$ cat config.mk
export PLATFORM = ihp-sg13g2
export DESIGN_NAME = mem_port_arbiter
export DESIGN_NICKNAME = d
export VERILOG_FILES = /design/src/rtl/mem_port_arbiter.sv
export SDC_FILE = /design/constraint.sdc
export NUM_CORES = 1
export LEC_CHECK = 0
export BUFFER_PORTS_ARGS = -buffer_cell sg13g2_buf_2
export CELL_PAD_IN_SITES_DETAIL_PLACEMENT = 1
export CELL_PAD_IN_SITES_GLOBAL_PLACEMENT = 2
export CORE_ASPECT_RATIO = 0.8
export CORE_MARGIN = 24
export CORE_UTILIZATION = 33
export DETAILED_ROUTE_END_ITERATION = 16
export PLACE_DENSITY = 0.8
export SLEW_MARGIN = 25
export SYNTH_ARGS = -nofsm -noshare
export SYNTH_HDL_FRONTEND = slang
export SYNTH_SLANG_ARGS = --single-unit
$ cat constraint.sdc
create_clock -name i_clk -period 1.7 [get_ports i_clk]
set_clock_uncertainty 0.2 [all_clocks]
set_input_delay 0.34 -clock i_clk [delete_from_list [all_inputs] [get_ports i_clk]]
set_output_delay 0.34 -clock i_clk [all_outputs]
set_load 0.1 [all_outputs]
$ cat src/rtl/mem_port_arbiter.sv
// Shares one external memory port between instruction fetch and the memory stage.
// MEM has priority, bounded by a streak limit; every transaction is bounded by a timeout.
module mem_port_arbiter #(
    parameter int unsigned XLEN         = 32,
    parameter int unsigned MAX_D_STREAK = 4,
    parameter int unsigned TIMEOUT      = 255
) (
    input  logic            i_clk,
    input  logic            i_rst_n,
    input  logic            i_if_req,
    input  logic [XLEN-1:0] i_if_addr,
    input  logic            i_if_flush,
    output logic            o_if_ack,
    output logic [XLEN-1:0] o_if_data,
    input  logic            i_d_req,
    input  logic [XLEN-1:0] i_d_addr,
    input  logic [XLEN-1:0] i_d_wdata,
    input  logic [2:0]      i_d_funct3,
    input  logic            i_d_we,
    output logic            o_d_ack,
    output logic [XLEN-1:0] o_d_rdata,
    output logic            o_bus_req,
    output logic [XLEN-1:0] o_bus_addr,
    output logic [XLEN-1:0] o_bus_wdata,
    output logic [2:0]      o_bus_funct3,
    output logic            o_bus_we,
    input  logic            i_bus_ack,
    input  logic [XLEN-1:0] i_bus_rdata,
    output logic            o_timeout
);

    localparam int unsigned StreakW = (MAX_D_STREAK > 0) ? $clog2(MAX_D_STREAK + 1) : 1;
    localparam int unsigned TimerW  = (TIMEOUT > 1) ? $clog2(TIMEOUT + 1) : 1;
    localparam logic [StreakW-1:0] StreakMax = StreakW'(MAX_D_STREAK);
    localparam logic [TimerW-1:0]  TimerLast = TimerW'(TIMEOUT - 1);

    typedef enum logic [1:0] {StIdle, StBus, StResp} state_e;

    state_e              state_q, state_d;
    logic                owner_d_q, owner_d_d;   // 1 = MEM owns the bus, 0 = IF
    logic                drop_q, drop_d;
    logic [StreakW-1:0]  streak_q, streak_d;
    logic [TimerW-1:0]   timer_q, timer_d;
    logic                bus_req_q, bus_req_d;
    logic [XLEN-1:0]     bus_addr_q, bus_addr_d;
    logic [XLEN-1:0]     bus_wdata_q, bus_wdata_d;
    logic [2:0]          bus_funct3_q, bus_funct3_d;
    logic                bus_we_q, bus_we_d;
    logic                if_ack_q, if_ack_d;
    logic [XLEN-1:0]     if_data_q, if_data_d;
    logic                d_ack_q, d_ack_d;
    logic [XLEN-1:0]     d_rdata_q, d_rdata_d;
    logic                timeout_q, timeout_d;
    logic                if_valid, d_grant, if_grant;
    logic [XLEN-1:0]     resp_data;

    assign if_valid = i_if_req && !i_if_flush;

    always_comb begin
        state_d      = state_q;
        owner_d_d    = owner_d_q;
        drop_d       = drop_q;
        streak_d     = streak_q;
        timer_d      = timer_q;
        bus_req_d    = bus_req_q;
        bus_addr_d   = bus_addr_q;
        bus_wdata_d  = bus_wdata_q;
        bus_funct3_d = bus_funct3_q;
        bus_we_d     = bus_we_q;
        if_ack_d     = 1'b0;
        if_data_d    = if_data_q;
        d_ack_d      = 1'b0;
        d_rdata_d    = d_rdata_q;
        timeout_d    = 1'b0;
        d_grant      = 1'b0;
        if_grant     = 1'b0;
        resp_data    = '0;

        unique case (state_q)
            StIdle: begin
                drop_d = 1'b0;
                if (i_d_req && !(if_valid && streak_q == StreakMax)) begin
                    d_grant      = 1'b1;
                    owner_d_d    = 1'b1;
                    bus_addr_d   = i_d_addr;
                    bus_wdata_d  = i_d_wdata;
                    bus_funct3_d = i_d_funct3;
                    bus_we_d     = i_d_we;
                end else if (if_valid) begin
                    if_grant     = 1'b1;
                    owner_d_d    = 1'b0;
                    bus_addr_d   = i_if_addr;
                    bus_funct3_d = 3'b010;
                    bus_we_d     = 1'b0;
                end
                if (d_grant || if_grant) begin
                    bus_req_d = 1'b1;
                    timer_d   = '0;
                    state_d   = StBus;
                end
            end
            StBus: begin
                timer_d = timer_q + 1'b1;
                // A flush on the completing edge still suppresses the fetch ack.
                drop_d  = drop_q || (!owner_d_q && i_if_flush);
                if (i_bus_ack || timer_q == TimerLast) begin
                    resp_data = i_bus_ack ? i_bus_rdata : '0;
                    bus_req_d = 1'b0;
                    timeout_d = !i_bus_ack;
                    state_d   = StResp;
                    if (owner_d_q) begin
                        d_ack_d   = 1'b1;
                        d_rdata_d = resp_data;
                    end else if (!drop_d) begin
                        if_ack_d  = 1'b1;
                        if_data_d = resp_data;
                    end
                end
            end
            StResp: begin
                drop_d  = 1'b0;
                state_d = StIdle;
            end
            default: state_d = StIdle;
        endcase

        if (!if_valid || if_grant) begin
            streak_d = '0;
        end else if (d_grant && streak_q != StreakMax) begin
            streak_d = streak_q + 1'b1;
        end
    end

    always_ff @(posedge i_clk or negedge i_rst_n) begin
        if (!i_rst_n) begin
            state_q      <= StIdle;
            owner_d_q    <= 1'b0;
            drop_q       <= 1'b0;
            streak_q     <= '0;
            timer_q      <= '0;
            bus_req_q    <= 1'b0;
            bus_addr_q   <= '0;
            bus_wdata_q  <= '0;
            bus_funct3_q <= '0;
            bus_we_q     <= 1'b0;
            if_ack_q     <= 1'b0;
            if_data_q    <= '0;
            d_ack_q      <= 1'b0;
            d_rdata_q    <= '0;
            timeout_q    <= 1'b0;
        end else begin
            state_q      <= state_d;
            owner_d_q    <= owner_d_d;
            drop_q       <= drop_d;
            streak_q     <= streak_d;
            timer_q      <= timer_d;
            bus_req_q    <= bus_req_d;
            bus_addr_q   <= bus_addr_d;
            bus_wdata_q  <= bus_wdata_d;
            bus_funct3_q <= bus_funct3_d;
            bus_we_q     <= bus_we_d;
            if_ack_q     <= if_ack_d;
            if_data_q    <= if_data_d;
            d_ack_q      <= d_ack_d;
            d_rdata_q    <= d_rdata_d;
            timeout_q    <= timeout_d;
        end
    end

    assign o_if_ack     = if_ack_q;
    assign o_if_data    = if_data_q;
    assign o_d_ack      = d_ack_q;
    assign o_d_rdata    = d_rdata_q;
    assign o_bus_req    = bus_req_q;
    assign o_bus_addr   = bus_addr_q;
    assign o_bus_wdata  = bus_wdata_q;
    assign o_bus_funct3 = bus_funct3_q;
    assign o_bus_we     = bus_we_q;
    assign o_timeout    = timeout_q;

endmodule

==> run_results.csv, run 1 <==
group,metric,value,unit
clock_network,clockBufferDepth,3,
grt,grt_max_degree,17,
clock_network,htree_levels,5,
synthesis,synth.top_cell.area_share,61.4,%
clock_network,cts_tree,"built",
routing,firstDrtPassIters,4,
synthesis,synth_comb_area_leader,"compound AO/OA/AOI/OAI gates",
setup_path,reg2reg_depth,7,
routing,wirelength,37.4,mm
timing,min_period_over_period,96.1,%
synthesis,ys_types,31,
die,die_h,219,um
run_status,violations,"max-fanout violations",
timing,setup_viol,0,
timing,fmax,0.612,GHz
worst_hold_path,holdPathStages,4,
timing,period_needed,1.63,ns
synthesis,syn_avg_cell_area,19.8,um2
timing,drv_fanout,1,
synthesis,syn-cell-area,12000,um2
synthesis,yosys_register_bits,151,
synthesis,yosysSeqAreaShare,61.4,%
setup_path,required,1.75,ns
synthesis,synthCells,609,
die,row_count,44,
synthesis,synth-warning-count,1,
power_and_ir_drop,peakVddDrop,11400,uV
timing,rsz0062_at_grt,"false",
routing,dr_wl_metal3,14.8,mm
timing,slew_viol_final,0,
worst_hold_path,hp-class,"input port to flip-flop",
grt,grt_pass1_wl,54.8,mm
worst_hold_path,min_to,"o_if_data[11]$_DFFE_PN0P_",
synthesis,synth_area_leaders,"dfrbpq_1 (61%), a21o_1 (7.3%), nor2_1 (6.2%)",
run,cap_violations,0,
routing,routedWlPerCell,33.7,um
die,num_io_pins,274,
timing,tightest_slew,0.280,ns
routing,wl_metal4,422,um
routing,top_layer_used,"Metal4",
routing,wl_metal2,22.1,mm
setup_path,path_max_fanout,8,
power_and_ir_drop,power,20100,uW
clock_network,cts_sinks,151,
placed_design,routabilityCongestion,0.568,
die,dieArea,57300,um2
setup_path,crit_path_end_kind,"flip-flop",
run_status,outcome,"finished with violations",
setup_path,crit_arrival,1.68,ns
synthesis,synth_mux_area_share,5.12,%
clock_network,clkTransAtPathRegs,0.03,ns
setup_path,start_kind,"input port",
synthesis,synthFlopType,"dfrbpq_1",
power_and_ir_drop,leakage,1.14,uW
die,floorplan.initialDensity,33.9,%
synthesis,synth_xor_xnor_area_share,0,%
worst_hold_path,min_from,"i_bus_rdata[11]",
timing,hold_viol_final,0,
clock_network,cts_root_buffer,"buf_8",
timing,tns,0,ns
synthesis,synth-simple-area-share,12.0,%
layout,area_growth,51.3,%
grt,overflow,0,
grt,grtUsageTotal,8.54,%
setup_path,r2r_start,"state_q[0]$_DFFE_PN0P_",
die,core,35500,um2
die,tap-cell-count,0,
clock_network,cts_buffers,49,
setup_path,worstSetupPathType,"input port to flip-flop",
grt,grt_pass1_vias,6876,
layout,drive_above_1_share,31.7,%
layout,diodes,0,
synthesis,synth.largest_area_cell,"dfrbpq_1",
routing,antenna_left,0,
routing,route.detailed.drc,0,
setup_path,r2r_end,"o_bus_addr[8]$_DFFE_PN0P_",
grt,antenna_found_initial,0,
clock_network,clkLatencyLatePin,0.37,ns
die,die_w,262,um
setup_path,r2r_slack,0.10,ns
power_and_ir_drop,powerDensity,1100,nW/um2
synthesis,synth_compound_gate_area_share,12.9,%
timing,relSlewSlack,88.8,%
layout,nNetsFinal,1241,
placed_design,dp_hpwl,26.7,mm
routing,vias,6113,
synthesis,syn_nets,747,
routing,viasPerCell,5.51,
routing,drt_iter0_markers,311,
placed_design,port_buffers,273,
## critical path, stage by stage
cell and delay [ns]:
buf_2 0.08, dlygate4sd3_1 0.39, nor2b_2 0.08, and3_1 0.15, buf_2 0.14, a221oi_1 0.10, dlygate4sd3_1 0.40
## layer usage
metal | vias to the layer above | global-route usage [%]
Metal5 | - | 0
Metal2 | 2922 | 22.7
Metal1 | 3140 | -
Metal4 | 0 | 0.151
Metal3 | 51 | 12.4
## registers in the layout, summed over array words and instances (netlist names)
name          flops
owner_d_q         1
o_if_data        32
drop_q            1
o_bus_req         1
o_bus_wdata      32
o_bus_we          1
streak_q          3
timer_q           8
o_d_ack           1
o_bus_funct3      3
state_q           2
o_d_rdata        32
o_timeout         1
o_if_ack          1
o_bus_addr       32
## worst max-delay path by stage
stage	end	from	slack [ns]	cells past startpoint
detailed placement	o_bus_addr[21]$_DFFE_PN0P_	i_if_flush	0.10	7
global route	o_bus_addr[8]$_DFFE_PN0P_	i_if_flush	0.02	7
global placement	o_bus_addr[1]$_DFFE_PN0P_	i_if_flush	0.12	7
floorplan	o_bus_addr[26]$_DFFE_PN0P_	i_if_flush	0.35	7
CTS	o_bus_addr[8]$_DFFE_PN0P_	state_q[0]$_DFFE_PN0P_	0.04	7
finish	o_bus_addr[8]$_DFFE_PN0P_	i_if_flush	0.07	7
## layout by cell type (no fill, tap or decap), types with 2 or more instances in the layout
master         synthesis  layout
nand3_1                4       4
buf_4                  9       5
nor2_2                 1       2
buf_8                 11      39
buf_1                  7      74
mux2_1                34      34
a221oi_1              32      32
nor4_1                 2       2
dfrbpq_1             151     150
inv_1                 78      87
nor3_1                 3       3
buf_2                 13     283
nor2b_1                5       4
and2_1                 9       9
nor2b_2                1       2
a21oi_1                6       5
nand3b_1               2       2
a22oi_1                7       7
buf_16                 1      16
or2_1                  2       2
o21ai_1                9       9
nand2b_1               4       4
a21o_1                69      69
nand2_1               37      37
and3_1                 2       2
dlygate4sd3_1          0     116
nand4_1                3       3
nor2_1               103     102
## cells in the mapped netlist, drive strengths merged (2+ instances only)
| cell type | n |
|---|---|
| a21o | 69 |
| a21oi | 6 |
| a221oi | 32 |
| a22oi | 7 |
| and2 | 9 |
| and3 | 2 |
| buf | 41 |
| dfrbpq | 151 |
| inv | 78 |
| mux2 | 34 |
| nand2 | 37 |
| nand2b | 5 |
| nand3 | 4 |
| nand3b | 2 |
| nand4 | 3 |
| nor2 | 104 |
| nor2b | 6 |
| nor3 | 3 |
| nor4 | 3 |
| o21ai | 9 |
| or2 | 3 |
## where the power goes
| part | internal, uW | switching [uW] |
|---|---|---|
| clock | 2800 | 1270 |
| sequential | 6950 | 576 |
| combinational | 1960 | 6560 |
## cells by family (layout without fill, tap and decap cells)
group,after synthesis,count (layout)
muxes,34,34
buffers and inverters,119,620
DFF,151,151
AOI/OAI and AO/OA,123,123
and+or+nand+nor,182,182
## area by class of cell
type                       count  area (um2)
clock buffer                  49        1500
fill                        2298       17300
timing repair buffer         484        5210
multi-input combinational    339        3630
sequential                   151        7400
inverter                      78         425
clock inverter                 9        49.0
## through the flow
step	util [%]	area [um2]	hold slack [ns]	worst slack [ns]	std cells
2_1_floorplan	-	12000	0.0658	0.350	609
3_3_place_gp	41.5	14700	0.0829	0.125	932
3_5_place_dp	41.5	14700	0.0810	0.104	932
4_1_cts	51.0	18100	0.000249	0.0362	1102
5_1_grt	51.3	18200	0.000470	0.0154	1110
6_report	51.3	18200	0.0246	0.0661	1110
## repair_timing
| action | CTS | global route |
|---|---|---|
| endpoints found under the hold margin | 87 | 4 |
| hold buffers | 112 | 4 |
| setup buffers | 0 | 4 |
| setup endpoints to repair | 0 | 2 |
| resized for setup | 0 | 4 |
(Power assumes the default switching activity.)
==> run 2, diff against run 1 <==
--- a/config.mk
+++ b/config.mk
@@ -12,7 +12,7 @@
 export CORE_MARGIN = 24
 export CORE_UTILIZATION = 33
 export DETAILED_ROUTE_END_ITERATION = 16
-export PLACE_DENSITY = 0.8
+export PLACE_DENSITY_LB_ADDON = 0.1
 export SLEW_MARGIN = 25
 export SYNTH_ARGS = -nofsm -noshare
 export SYNTH_HDL_FRONTEND = slang
==> run 2 against run 1 <==
The run still ends with max-fanout violations unresolved. Final cell count is 1.8% higher. Sequential power hardly changed. Clock power is 1% lower. Wire length is 4.3% lower. Via count is 0.97% lower. Sequential share of layout area is 0.77 points lower. Worst hold slack better by 0.040 ns. Fmax is 1.4% lower. Die area stayed put. Non-clock buffer count is 20 higher. Worst setup slack worse by 0.022 ns. Register-to-register slack worse by 0.06 ns. Largest cell class unchanged.
==> run_results.csv, run 2 (synthesized netlist as in run 1, its figures left out) <==
group,metric,value,unit
die,tap-cell-count,0,
setup_path,crit_top_cell,"buf_1",
grt,grtUsageTotal,8.02,%
timing,tns,0,ns
routing,vias,6054,
die,row_count,44,
setup_path,path_max_fanout,8,
layout,area_growth,54.2,%
placed_design,port_buffers,273,
power_and_ir_drop,power,20100,uW
worst_hold_path,hp-class,"input port to flip-flop",
power_and_ir_drop,leakage,1.13,uW
setup_path,crit_path_end_kind,"flip-flop",
layout,layout_common_cells,"buf_2 (294), dfrbpq_1 (150), dlygate4sd3_1 (133)",
clock_network,clkLatencyLatePin,0.38,ns
placed_design,routabilityCongestion,0.587,
layout,diodes,0,
clock_network,cts_sinks,151,
die,floorplan.initialDensity,33.9,%
die,die_h,219,um
timing,worst_hold_slack,0.0642,ns
clock_network,cts_tree,"built",
clock_network,cts_buffers,49,
routing,antenna_left,0,
grt,antenna_found_initial,0,
run_status,outcome,"finished with violations",
routing,wl_metal4,646,um
placed_design,dp_hpwl,27.0,mm
routing,drt_iter0_markers,240,
clock_network,clockBufferDepth,3,
setup_path,r2r_slack,0.04,ns
clock_network,htree_levels,5,
routing,wl_metal2,19.6,mm
routing,firstDrtPassIters,4,
power_and_ir_drop,peakVddDrop,15600,uV
grt,grt_max_degree,17,
run_status,violations,"max-fanout violations",
power_and_ir_drop,powerDensity,1080,nW/um2
run,cap_violations,0,
setup_path,start_kind,"flip-flop",
routing,route.detailed.drc,0,
layout,nNetsFinal,1261,
die,die_w,262,um
timing,drv_fanout,1,
routing,viasPerCell,5.36,
timing,min_period_over_period,97.4,%
timing,hold_viol_final,0,
layout,layout_commonest_cell,"buf_2",
setup_path,slowest_stage,"dfrbpq_1",
layout,drive_above_1_share,32.3,%
routing,wirelength,35.8,mm
grt,overflow,0,
layout,fillCellCount,2276,
timing,slew_viol_final,0,
grt,grt_pass1_wl,51.9,mm
timing,tightest_slew,0.445,ns
grt,grt_pass1_vias,6797,
setup_path,worstPathCellList,"or2_1, nor2_2, nor2b_2, buf_1, buf_4, buf_1, mux2_1",
die,core,35500,um2
setup_path,crit_arrival,1.72,ns
setup_path,required,1.76,ns
routing,top_layer_used,"Metal4",
timing,setup_viol,0,
routing,routedWlPerCell,31.7,um
routing,dr_wl_metal3,15.6,mm
timing,fmax,0.604,GHz
setup_path,worstSetupPathType,"flip-flop to flip-flop",
clock_network,cts_root_buffer,"buf_8",
layout,postLayoutCoreUtil,52.3,%
die,dieArea,57300,um2
timing,period_needed,1.66,ns
setup_path,critical_path.max_stage_delay,0.22,ns
clock_network,clkTransAtPathRegs,0.03,ns
timing,relSlewSlack,82.3,%
die,num_io_pins,274,
run 2: per-stage QoR:
step | setup slack, ns | std cells | area (um2)
finish | 0.0437 | 1130 | 18600
global placement | 0.0171 | 929 | 14700
global route | -0.00916 | 1130 | 18600
detailed placement | -0.0464 | 929 | 14700
CTS | 0.00419 | 1102 | 18200
floorplan | 0.350 | 609 | 12000
run 2: final cells by class:
cell class	instances	area [um2]	share of cell area [%]
repair buffers	504	5580	30.0
inverters	78	425	2.29
multi-input cells	339	3620	19.5
clock buffers	49	1500	8.10
clock inverters	9	49.0	0.264
flip-flops and latches	151	7400	39.8
run 2: repair_timing:
item                                    in CTS  in global routing
hold buffers                               115                 18
setup buffers                                0                 10
resized for setup                            0                  9
endpoints found under the setup margin       0                  3
hold endpoints to repair                    88                 34
run 2: power by group:
part,total (uW),switching (uW),internal [uW]
registers,7550,605,6950
clock network,4030,1220,2810
logic,8470,6490,1980
total,20100,8310,11700
run 2: final timing paths:
kind,from,to,cells after the start
min in group asynchronous,i_rst_n,o_if_data[11]$_DFFE_PN0P_,2
max in group asynchronous,i_rst_n,o_d_rdata[20]$_DFFE_PN0P_,4
hold / removal,i_bus_ack,state_q[0]$_DFFE_PN0P_,3
setup / recovery,state_q[1]$_DFFE_PN0P_,o_bus_wdata[16]$_DFFE_PN0P_,7
setup reg to reg,state_q[1]$_DFFE_PN0P_,o_bus_wdata[16]$_DFFE_PN0P_,7
hold reg to reg,timer_q[6]$_DFFE_PN0P_,timer_q[6]$_DFFE_PN0P_,2
run 2: worst max-delay path, delay by kind of cell, from the launching register on:
kind,cells,cell delay [ns]
AND/OR/NAND/NOR,3,0.47
buffers and inverters,3,0.45
flip-flops,1,0.22
multiplexers,1,0.22
run 2: per-layer routing:
| layer | global-route usage (%) | vias up |
|---|---|---|
| Metal1 | - | 3173 |
| Metal2 | 19.6 | 2814 |
| Metal3 | 13.1 | 67 |
| Metal4 | 0.113 | 0 |
| Metal5 | 0 | - |
==> run 3, diff against run 2 <==
--- a/config.mk
+++ b/config.mk
@@ -5,12 +5,13 @@
 export SDC_FILE = /design/constraint.sdc
 export NUM_CORES = 1
 export LEC_CHECK = 0
+export ABC_AREA = 1
 export BUFFER_PORTS_ARGS = -buffer_cell sg13g2_buf_2
 export CELL_PAD_IN_SITES_DETAIL_PLACEMENT = 1
 export CELL_PAD_IN_SITES_GLOBAL_PLACEMENT = 2
 export CORE_ASPECT_RATIO = 0.8
 export CORE_MARGIN = 24
-export CORE_UTILIZATION = 33
+export CORE_UTILIZATION = 31
 export DETAILED_ROUTE_END_ITERATION = 16
 export PLACE_DENSITY_LB_ADDON = 0.1
 export SLEW_MARGIN = 25
==> run 3 against run 2 <==
The run still ends with max-fanout violations unresolved. First-iteration DRC count is 41% higher. Flip-flop and latch count stayed put. Global-route usage is 0.10 points higher. Sequential power hardly changed. Critical path type is now input port to flip-flop.
==> run_results.csv, run 3 <==
group,metric,value,unit
run_status,outcome,"finished with violations",
run_status,violations,"max-fanout violations",
timing,rsz0062_at_grt,"true",
synthesis,synthCells,883,
layout,layout_common_cells,"nand2_1 (305), buf_2 (293), inv_1 (158)",
placed_design,port_buffers,273,
setup_path,worstSetupPathType,"input port to flip-flop",
placed_design,dpl-instance-area,16100,um2
timing,hold_viol_final,0,
power_and_ir_drop,power,20000,uW
grt,overflow,0,
run,cap_violations,0,
routing,firstDrtPassIters,4,
synthesis,synth_comb_area_leader,"simple AND/OR/NAND/NOR gates",
layout,layout_commonest_cell,"nand2_1",
die,die_w,278,um
synthesis,syn-cell-area,13200,um2
layout,multi_input_area,4310,um2
setup_path,critical_path.max_stage_delay,0.38,ns
routing,vias,7170,
routing,viasPerCell,5.28,
power_and_ir_drop,peakVddDrop,40800,uV
synthesis,yosysSeqAreaShare,56.2,%
layout,seq_area,7400,um2
clock_network,clkTransAtPathRegs,0.03,ns
grt,grt_pass1_wl,59.8,mm
clock_network,htree_levels,5,
timing,slew_viol_final,0,
clock_network,cts_root_buffer,"buf_8",
clock_network,cts_tree,"built",
setup_path,start_kind,"input port",
die,core,41700,um2
setup_path,path_buf_inv,4,
setup_path,slowest_stage,"dlygate4sd3_1",
routing,wl_metal2,20.8,mm
power_and_ir_drop,leakage,1.43,uW
setup_path,cp_top_family,"buffers and inverters",
clock_network,clkLatencyLatePin,0.37,ns
routing,routedWlPerCell,29.3,um
routing,antenna_left,0,
worst_hold_path,hp-class,"input port to flip-flop",
synthesis,synth.top_cell.area_share,56.2,%
timing,setup_viol,0,
timing,fmax,0.622,GHz
layout,fin_area,19100,um2
layout,diodes,0,
placed_design,dp_hpwl,31.7,mm
grt,grt_pass1_vias,8305,
timing,period_needed,1.61,ns
synthesis,synth.top_cells.by_count,"nand2_1 (305), dfrbpq_1 (151), inv_1 (149)",
placed_design,routabilityCongestion,0.576,
timing,tightest_slew,0.245,ns
clock_network,cts_sinks,151,
timing,min_period_over_period,94.6,%
synthesis,syn_avg_cell_area,14.9,um2
grt,grt_max_degree,17,
layout,nNetsFinal,1490,
setup_path,path_max_fanout,8,
synthesis,synth_compound_gate_area_share,3.62,%
routing,wl_metal4,191,um
layout,drive_above_1_share,27.0,%
synthesis,synth.largest_area_cell,"dfrbpq_1",
layout,fillCellCount,2949,
routing,wirelength,39.8,mm
layout,area_growth,44.8,%
power_and_ir_drop,powerDensity,1050,nW/um2
synthesis,yosys_register_bits,151,
timing,drv_fanout,1,
die,num_io_pins,274,
setup_path,worstPathCellList,"dlygate4sd3_1, buf_2, nor2_2, nand4_1, buf_2, buf_1, nand3_1, nand3_1, nand2_1",
synthesis,synth_mux_area_share,0,%
routing,route.detailed.drc,0,
clock_network,cts_buffers,49,
timing,relSlewSlack,90.2,%
die,die_h,232,um
synthesis,ys_types,23,
setup_path,required,1.76,ns
clock_network,clockBufferDepth,3,
grt,antenna_found_initial,0,
synthesis,synth_area_leaders,"dfrbpq_1 (56%), nand2_1 (17%), inv_1 (6.2%)",
synthesis,yosysMostFrequentCell,"nand2_1",
die,floorplan.initialDensity,31.6,%
die,row_count,48,
routing,dr_wl_metal3,18.8,mm
synthesis,synth-simple-area-share,28.9,%
synthesis,syn_nets,1021,
die,tap-cell-count,0,
setup_path,crit_arrival,1.66,ns
routing,drt_iter0_markers,339,
synthesis,synthFlopType,"dfrbpq_1",
synthesis,synth-warning-count,1,
synthesis,synth_xor_xnor_area_share,0.221,%
setup_path,crit_path_end_kind,"flip-flop",
grt,grtUsageTotal,8.12,%
die,dieArea,64700,um2
## run 3: final timing paths
| path | start | cells after the start | to | slack (ns) |
|---|---|---|---|---|
| worst min register to register | o_if_data[23]$_DFFE_PN0P_ | 2 | o_if_data[23]$_DFFE_PN0P_ | 0.08 |
| worst min-delay path | i_if_addr[0] | 5 | o_bus_addr[0]$_DFFE_PN0P_ | 0.02 |
| min in group asynchronous | i_rst_n | 1 | o_bus_wdata[13]$_DFFE_PN0P_ | 0.04 |
| worst max-delay path | i_if_flush | 9 | o_bus_addr[5]$_DFFE_PN0P_ | 0.09 |
| max in group asynchronous | i_rst_n | 3 | state_q[0]$_DFFE_PN0P_ | 0.80 |
| worst max register to register | timer_q[4]$_DFFE_PN0P_ | 8 | o_if_data[4]$_DFFE_PN0P_ | 0.15 |
## run 3: worst reg2reg max path, stage delays in order, from the launching register on
cell	delay [ns]
dfrbpq_1	0.21
nand3_1	0.12
nor2_1	0.11
nand2_2	0.08
nand2_1	0.10
buf_1	0.20
buf_2	0.18
nand4_1	0.13
nand2_1	0.08
## run 3: per-stage QoR
stage / utilization (%) / hold slack [ns] / setup TNS (ns) / setup slack (ns) / std cells
finish: 45.7 / 0.0168 / 0 / 0.0916 / 1359
detailed placement: 38.6 / 0.0805 / 0 / 0.0116 / 1214
global placement: 38.6 / 0.0753 / 0 / 0.0332 / 1214
CTS: 45.5 / 0.00114 / 0 / 0.0347 / 1353
floorplan: - / 0.0650 / 0 / 0.338 / 883
global route: 45.7 / 0.00811 / -0.00520 / -0.00520 / 1359
## run 3: cell families after synthesis
family | count (synthesis)
AND/OR/NAND/NOR | 468
flip-flops | 151
AO/OA/AOI/OAI | 52
XOR/XNOR | 2
buffers and inverters | 210
## run 3: cell type report
type / instances / area share (%)
Sequential cell: 151 / 38.8
Timing Repair Buffer: 479 / 26.2
Multi-Input combinational cell: 522 / 22.6
Clock buffer: 49 / 7.89
Inverter: 149 / 4.25
Clock inverter: 9 / 0.257
## run 3: what timing repair did
action | CTS | global route
gates resized for setup | 0 | 5
endpoints found under the hold margin | 81 | 3
setup buffers | 0 | 3
hold buffers | 81 | 3
setup endpoints to repair | 0 | 36
## run 3: per-layer routing
| layer | up-vias | share of wire [%] | global-route usage [%] |
|---|---|---|---|
| Metal5 | - | 0 | 0 |
| Metal1 | 3826 | - | - |
| Metal2 | 3306 | 52 | 18.9 |
| Metal3 | 38 | 47 | 14.0 |
| Metal4 | 0 | 0.48 | 0 |
## run 3: report_power, final
| part | total, uW | internal, uW | switching [uW] |
|---|---|---|---|
| registers | 7530 | 6980 | 549 |
| logic | 8430 | 1710 | 6730 |
| clock network | 4080 | 2800 | 1270 |
